## src/rtl/regfile_wr_arb_if.sv

```systemverilog
// regfile_wr_arb_if: request, clear and register-file write-port bundle for regfile_wr_arb.
// master: requesters / system side; slave: the arbiter.
interface regfile_wr_arb_if;
  localparam int unsigned ADDR_W = 5;
  localparam int unsigned DATA_W = 256;

  logic              req0_valid;
  logic [ADDR_W-1:0] req0_addr;
  logic [DATA_W-1:0] req0_data;
  logic              req0_ready;

  logic              req1_valid;
  logic [ADDR_W-1:0] req1_addr;
  logic [DATA_W-1:0] req1_data;
  logic              req1_ready;

  logic              clear_req;
  logic              clear_done;

  logic              W_En;
  logic [ADDR_W-1:0] W_Addr;
  logic [DATA_W-1:0] WR;
  logic              grant_id;
  logic              busy;

  modport master (
    output req0_valid, req0_addr, req0_data,
    output req1_valid, req1_addr, req1_data,
    output clear_req,
    input  req0_ready, req1_ready, clear_done,
    input  W_En, W_Addr, WR, grant_id, busy
  );

  modport slave (
    input  req0_valid, req0_addr, req0_data,
    input  req1_valid, req1_addr, req1_data,
    input  clear_req,
    output req0_ready, req1_ready, clear_done,
    output W_En, W_Addr, WR, grant_id, busy
  );
endinterface

```

## src/rtl/regfile_wr_arb.sv

```systemverilog
// regfile_wr_arb: two-requester round-robin write arbiter for a 32x256 register file,
// with a 32-cycle bulk clear sequence.
// Optional feature: define RF_ARB_ZERO_PROTECT_EN to accept but suppress writes to
// address 0 from the requesters (the clear sequence still writes address 0).
// req0_ready/req1_ready are combinational; all other outputs are registered.
module regfile_wr_arb (
  input  logic             clk,
  input  logic             rst_n,
  regfile_wr_arb_if.slave  bus
);

  localparam int unsigned ADDR_W = 5;
  localparam int unsigned DATA_W = 256;
  localparam logic [ADDR_W-1:0] LAST_CNT = ADDR_W'(31);

  typedef enum logic {
    ARB   = 1'b0,
    CLEAR = 1'b1
  } state_t;

  state_t            state;
  state_t            state_nxt;

  logic              ptr;
  logic              ptr_nxt;
  logic [ADDR_W-1:0] cnt;
  logic [ADDR_W-1:0] cnt_nxt;

  logic              w_en_q;
  logic [ADDR_W-1:0] w_addr_q;
  logic [DATA_W-1:0] wr_q;
  logic              grant_q;
  logic              clear_done_q;
  logic              busy_q;

  logic              w_en_nxt;
  logic [ADDR_W-1:0] w_addr_nxt;
  logic [DATA_W-1:0] wr_nxt;
  logic              grant_nxt;
  logic              clear_done_nxt;
  logic              busy_nxt;

  logic              both_valid;
  logic              any_valid;
  logic              sel;
  logic              take;
  logic              ready0;
  logic              ready1;
  logic [ADDR_W-1:0] sel_addr;
  logic [DATA_W-1:0] sel_data;
  logic              zero_block;

  // Arbitration decode: lone requester wins, contention resolved by the pointer.
  always_comb begin
    both_valid = bus.req0_valid & bus.req1_valid;
    any_valid  = bus.req0_valid | bus.req1_valid;
    sel        = both_valid ? ptr : bus.req1_valid;
    take       = (state == ARB) && !bus.clear_req && any_valid;
    ready0     = take && !sel;
    ready1     = take && sel;
    sel_addr   = sel ? bus.req1_addr : bus.req0_addr;
    sel_data   = sel ? bus.req1_data : bus.req0_data;
  end

  // Address-0 write suppression; the handshake itself is unaffected.
`ifdef RF_ARB_ZERO_PROTECT_EN
  assign zero_block = (sel_addr == '0);
`else
  assign zero_block = 1'b0;
`endif

  assign bus.req0_ready = ready0;
  assign bus.req1_ready = ready1;

  // State register.
  always_ff @(posedge clk or negedge rst_n) begin
    if (!rst_n) begin
      state <= ARB;
    end else begin
      state <= state_nxt;
    end
  end

  // Next-state logic: clear_req only matters in ARB; CLEAR runs to the last address.
  always_comb begin
    state_nxt = state;
    case (state)
      ARB: begin
        if (bus.clear_req) begin
          state_nxt = CLEAR;
        end
      end
      CLEAR: begin
        if (cnt == LAST_CNT) begin
          state_nxt = ARB;
        end
      end
    endcase
  end

  // Output / datapath next values; idle cycles hold address and data, drop W_En.
  always_comb begin
    ptr_nxt        = ptr;
    cnt_nxt        = cnt;
    w_en_nxt       = 1'b0;
    w_addr_nxt     = w_addr_q;
    wr_nxt         = wr_q;
    grant_nxt      = grant_q;
    clear_done_nxt = 1'b0;
    busy_nxt       = (state_nxt == CLEAR);
    case (state)
      ARB: begin
        if (bus.clear_req) begin
          cnt_nxt   = '0;
          grant_nxt = 1'b0;
        end else if (take) begin
          if (both_valid) begin
            ptr_nxt = ~sel;
          end
          if (!zero_block) begin
            w_en_nxt   = 1'b1;
            w_addr_nxt = sel_addr;
            wr_nxt     = sel_data;
            grant_nxt  = sel;
          end
        end
      end
      CLEAR: begin
        w_en_nxt   = 1'b1;
        w_addr_nxt = cnt;
        wr_nxt     = '0;
        grant_nxt  = 1'b0;
        if (cnt == LAST_CNT) begin
          cnt_nxt        = '0;
          clear_done_nxt = 1'b1;
        end else begin
          cnt_nxt = ADDR_W'(cnt + ADDR_W'(1));
        end
      end
    endcase
  end

  // Registered outputs, pointer and clear counter.
  always_ff @(posedge clk or negedge rst_n) begin
    if (!rst_n) begin
      ptr          <= 1'b0;
      cnt          <= '0;
      w_en_q       <= 1'b0;
      w_addr_q     <= '0;
      wr_q         <= '0;
      grant_q      <= 1'b0;
      clear_done_q <= 1'b0;
      busy_q       <= 1'b0;
    end else begin
      ptr          <= ptr_nxt;
      cnt          <= cnt_nxt;
      w_en_q       <= w_en_nxt;
      w_addr_q     <= w_addr_nxt;
      wr_q         <= wr_nxt;
      grant_q      <= grant_nxt;
      clear_done_q <= clear_done_nxt;
      busy_q       <= busy_nxt;
    end
  end

  assign bus.W_En       = w_en_q;
  assign bus.W_Addr     = w_addr_q;
  assign bus.WR         = wr_q;
  assign bus.grant_id   = grant_q;
  assign bus.clear_done = clear_done_q;
  assign bus.busy       = busy_q;

endmodule

```

## src/flat_wrapper.sv

```systemverilog
// flat-port wrapper written by rule: the top's interface ports become plain ports
module regfile_wr_arb_flat 
  (clk, rst_n, bus_req0_valid, bus_req0_addr, bus_req0_data, bus_req1_valid, bus_req1_addr, bus_req1_data, bus_clear_req, bus_req0_ready, bus_req1_ready, bus_clear_done, bus_W_En, bus_W_Addr, bus_WR, bus_grant_id, bus_busy);
  regfile_wr_arb_if bus_i ();
  input  logic clk;
  input  logic rst_n;
  input wire logic [$bits(bus_i.req0_valid)-1:0] bus_req0_valid;
  input wire logic [$bits(bus_i.req0_addr)-1:0] bus_req0_addr;
  input wire logic [$bits(bus_i.req0_data)-1:0] bus_req0_data;
  input wire logic [$bits(bus_i.req1_valid)-1:0] bus_req1_valid;
  input wire logic [$bits(bus_i.req1_addr)-1:0] bus_req1_addr;
  input wire logic [$bits(bus_i.req1_data)-1:0] bus_req1_data;
  input wire logic [$bits(bus_i.clear_req)-1:0] bus_clear_req;
  output wire logic [$bits(bus_i.req0_ready)-1:0] bus_req0_ready;
  output wire logic [$bits(bus_i.req1_ready)-1:0] bus_req1_ready;
  output wire logic [$bits(bus_i.clear_done)-1:0] bus_clear_done;
  output wire logic [$bits(bus_i.W_En)-1:0] bus_W_En;
  output wire logic [$bits(bus_i.W_Addr)-1:0] bus_W_Addr;
  output wire logic [$bits(bus_i.WR)-1:0] bus_WR;
  output wire logic [$bits(bus_i.grant_id)-1:0] bus_grant_id;
  output wire logic [$bits(bus_i.busy)-1:0] bus_busy;
  assign bus_i.req0_valid = bus_req0_valid;
  assign bus_i.req0_addr = bus_req0_addr;
  assign bus_i.req0_data = bus_req0_data;
  assign bus_i.req1_valid = bus_req1_valid;
  assign bus_i.req1_addr = bus_req1_addr;
  assign bus_i.req1_data = bus_req1_data;
  assign bus_i.clear_req = bus_clear_req;
  assign bus_req0_ready = bus_i.req0_ready;
  assign bus_req1_ready = bus_i.req1_ready;
  assign bus_clear_done = bus_i.clear_done;
  assign bus_W_En = bus_i.W_En;
  assign bus_W_Addr = bus_i.W_Addr;
  assign bus_WR = bus_i.WR;
  assign bus_grant_id = bus_i.grant_id;
  assign bus_busy = bus_i.busy;
  regfile_wr_arb u_core (.clk(clk), .rst_n(rst_n), .bus(bus_i));
endmodule
```

## config.mk

```make
export PLATFORM = ihp-sg13g2
export DESIGN_NAME = regfile_wr_arb_flat
export DESIGN_NICKNAME = d
export VERILOG_FILES = /design/src/rtl/regfile_wr_arb_if.sv /design/src/rtl/regfile_wr_arb.sv /design/src/flat_wrapper.sv
export SDC_FILE = /design/constraint.sdc
export NUM_CORES = 1
export LEC_CHECK = 0
export BUFFER_PORTS_ARGS = -buffer_cell sg13g2_buf_2
export CORE_ASPECT_RATIO = 1.5
export CORE_MARGIN = 25
export CORE_UTILIZATION = 55
export DETAILED_ROUTE_END_ITERATION = 10
export GPL_ROUTABILITY_DRIVEN = 0
export PLACE_DENSITY = 0.9
export SYNTH_ARGS = -nofsm -noshare
export SYNTH_HDL_FRONTEND = slang
export SYNTH_SLANG_ARGS = --single-unit
```

## constraint.sdc

```tcl
create_clock -name clk -period 2.55 [get_ports clk]
set_input_delay 0.3825 -clock clk [delete_from_list [all_inputs] [get_ports clk]]
set_output_delay 0.3825 -clock clk [all_outputs]
set_load 0.02 [all_outputs]
```

==> run_results.csv <==
group,metric,value,unit
run_status,outcome,"completed",
sta,slew_headroom,0.874,
worst_setup_path,timing.rr.start,"u_core.ptr",
drt,drt_iter0_markers,3234,
min_path,holdCritPathClass,"input pin to register",
logic_synthesis,yosysSeqAreaShare,0.400,
flow_run,maxCapViolations,0,
worst_setup_path,path_class,"register to output port",
logic_synthesis,synth_fp_nets,2446,
die,dieWidth,251,um
die,tap-cell-count,0,
die,die_h,351,um
sta,min_period_over_period,0.655,
drt,drc,0,
worst_setup_path,path_buf_inv,2,
worst_setup_path,end_kind,"output port",
logic_synthesis,ys_ff_latch,271,
logic_synthesis,synthFlopType,"dfrbpq_1",
die,die_area,87900,sq um
finish,area_delta_synth_final,22.4,%
worst_setup_path,worst-path-max-fanout,7,
logic_synthesis,yosys_warnings,1,
power_and_ir_drop,powerDensity,350,nW/um^2
worst_setup_path,cp_slowest_stage_delay,260,ps
worst_setup_path,cp-startpoint,"u_core.ptr",
placed_design,hpwl,97400,um
sta,grt_setup_unrepaired,"false",
cts,cts_buffers,43,
global_route,grt.overflow.total,0,
drt,viasPerCell,7.47,
cts,clk_pin_slew_worst_paths,30,ps
power_and_ir_drop,p_switching,3.82,mW
min_path,min_from,"bus_req0_data[240]",
power_and_ir_drop,ir_worst_vdd,10300,uV
logic_synthesis,netlist_instances,1919,
die,num_rows,79,
sta,setup_viol,0,
worst_setup_path,crit_required,2170,ps
logic_synthesis,synthDistinctLibCells,28,
worst_setup_path,cp-start-kind,"register",
cts,cts_tree,"built",
sta,tightest_slew,317,ps
die,core,59600,sq um
power_and_ir_drop,clock_power_share,0.295,
min_path,holdPathEnd,"u_core.bus.WR[240]",
worst_setup_path,path_cells,"nand2b_2, buf_2, nand2_1, nor2b_1, buf_2",
sta,tns,0,ps
sta,skew,10.7,ps
cts,cts_root_buf,"buf_16",
finish,final_common_cell,"buf_2",
cts,cts_resized,0,
worst_setup_path,path_delay_family,"simple AND/OR/NAND/NOR gates",
global_route,grt_pass1_vias,20600,
finish,fin_area,40600,sq um
drt,drt-pass1-iter-count,5,
die,initial_core_util,0.556,
cts,clock_latency,280,ps
global_route,grt_usage,0.169,
sta,drv_fanout,0,
sta,slew_viol_final,0,
power_and_ir_drop,p_leak,1540,nW
power_and_ir_drop,sequentialPowerShare,0.471,
cts,cts.sinks,271,
cts,hold_buffers,0,
die,pin_count,794,
sta,max_freq,0.598,GHz
global_route,grt_max_degree,9,
worst_setup_path,reg2reg_to,"u_core.bus.WR[80]",
drt,wl_per_cell,40.2,um
finish,final_cell_mix,"buf_2, buf_1, dfrbpq_1, and2_1, o21ai_1",
cts,cts_max_path_buffers,3,
global_route,grt_pass1_wl,166000,um
worst_setup_path,critPathArrivalTime,1290,ps
power_and_ir_drop,p_sw_frac,0.269,
worst_setup_path,regToRegSetupSlack,930,ps
worst_setup_path,worst-path-stages,5,
placed_design,port_buffers,793,
worst_setup_path,rr_worst_depth,7,
placed_design,dpl-instance-area,38400,sq um
drt,ant_nets,0,
drt,routed_wl,119000,um
global_route,grt_antenna_before_repair,0,
power_and_ir_drop,p_comb_frac,0.233,
min_path,holdPathStages,3,
logic_synthesis,avgSynthCellArea,17.3,sq um
finish,layout.nets,3479,
cts,post-cts-setup-buffer-count,0,
power_and_ir_drop,total_power,14.2,mW
finish,diodes,0,
worst_setup_path,cpMostUsedCell,"buf_2",
worst_setup_path,cp_slowest_cell,"nand2b_2",
power_and_ir_drop,intPower,10.4,mW
finish,drive_gt1_frac,0.298,
logic_synthesis,synth_area,33200,sq um
sta,finalHoldViolations,0,
drt,vias,22100,
cts,htreeDepth,3,
sta,period_needed,1670,ps
==> worst max path at each step <==
stage                         endpoint  slack, ps
floorplan               bus_req1_ready       1260
global route            bus_req0_ready        740
CTS                     bus_req0_ready        860
global placement    u_core.bus.WR[111]        750
finish                  bus_req0_ready        880
detailed placement  u_core.bus.WR[112]        700
==> power groups by stage <==
stage	Sequential (mW)	Clock, mW	Combinational [mW]
2_1_floorplan	6.92	0	2.26
3_3_place_gp	6.71	0	3.08
3_5_place_dp	6.73	0	3.18
4_1_cts	6.68	4.16	3.22
5_1_grt	6.72	4.32	3.53
6_report	6.69	4.19	3.32
==> per-layer routing <==
layer / vias up / global-route usage / wire length (um)
Metal5: - / 0.00211 / 829
Metal4: 87 / 0.0303 / 13800
Metal3: 1945 / 0.276 / 56500
Metal2: 10300 / 0.379 / 47800
Metal1: 9736 / - / -
==> cell usage after synthesis (4+ instances only) <==
library cell / number / area, sq um
a21oi_1: 263 / 2390
a221oi_1: 263 / 3820
a22oi_1: 259 / 2810
and2_1: 266 / 2410
buf_16: 28 / 1270
buf_2: 72 / 653
buf_4: 93 / 1350
buf_8: 104 / 2450
dfrbpq_1: 271 / 13300
nand2_1: 6 / 43.5
nor2_1: 4 / 29.0
o21ai_1: 264 / 2400
==> per-stage QoR <==
stage	util	hold slack, ps	cells	worst slack (ps)
3_5_place_dp	0.644	295	2907	695
2_1_floorplan	-	277	1919	1260
4_1_cts	0.681	238	2957	858
6_report	0.681	284	2957	879
3_3_place_gp	0.644	293	2907	749
5_1_grt	0.681	236	2957	740
==> cell type report <==
cell class,instances,area (sq um)
fillers,2644,19000
multi-input cells,1344,14100
clock inverters,1,5.44
flip-flops and latches,271,13300
clock buffers,49,2220
inverters,4,23.6
repair buffers,1288,11000
==> worst reg2reg max path, stage delays in order (launching register included) <==
cell	delay (ps)
dfrbpq_1	190
nand2b_2	260
buf_1	190
buf_1	170
buf_1	160
buf_1	170
a221oi_1	220
a21oi_1	120
==> cell families (layout without fill, tap and decap cells) <==
kind of cell,count (synthesis),in the layout,synth area share
compound gates,1050,1050,0.344
buf+inv,304,1342,0.174
simple gates,290,290,0.0794
flops,271,271,0.400
xor+xnor,4,4,0.00175
==> state kept, by name (all words and copies together), names as in the netlist <==
register	count
u_core.bus.WR	256
u_core.bus.W_Addr	5
u_core.cnt	5
u_core.bus.W_En	1
u_core.bus.clear_done	1
u_core.bus.grant_id	1
u_core.ptr	1
u_core.state	1
Note: power is estimated with default switching activity, not from simulation.
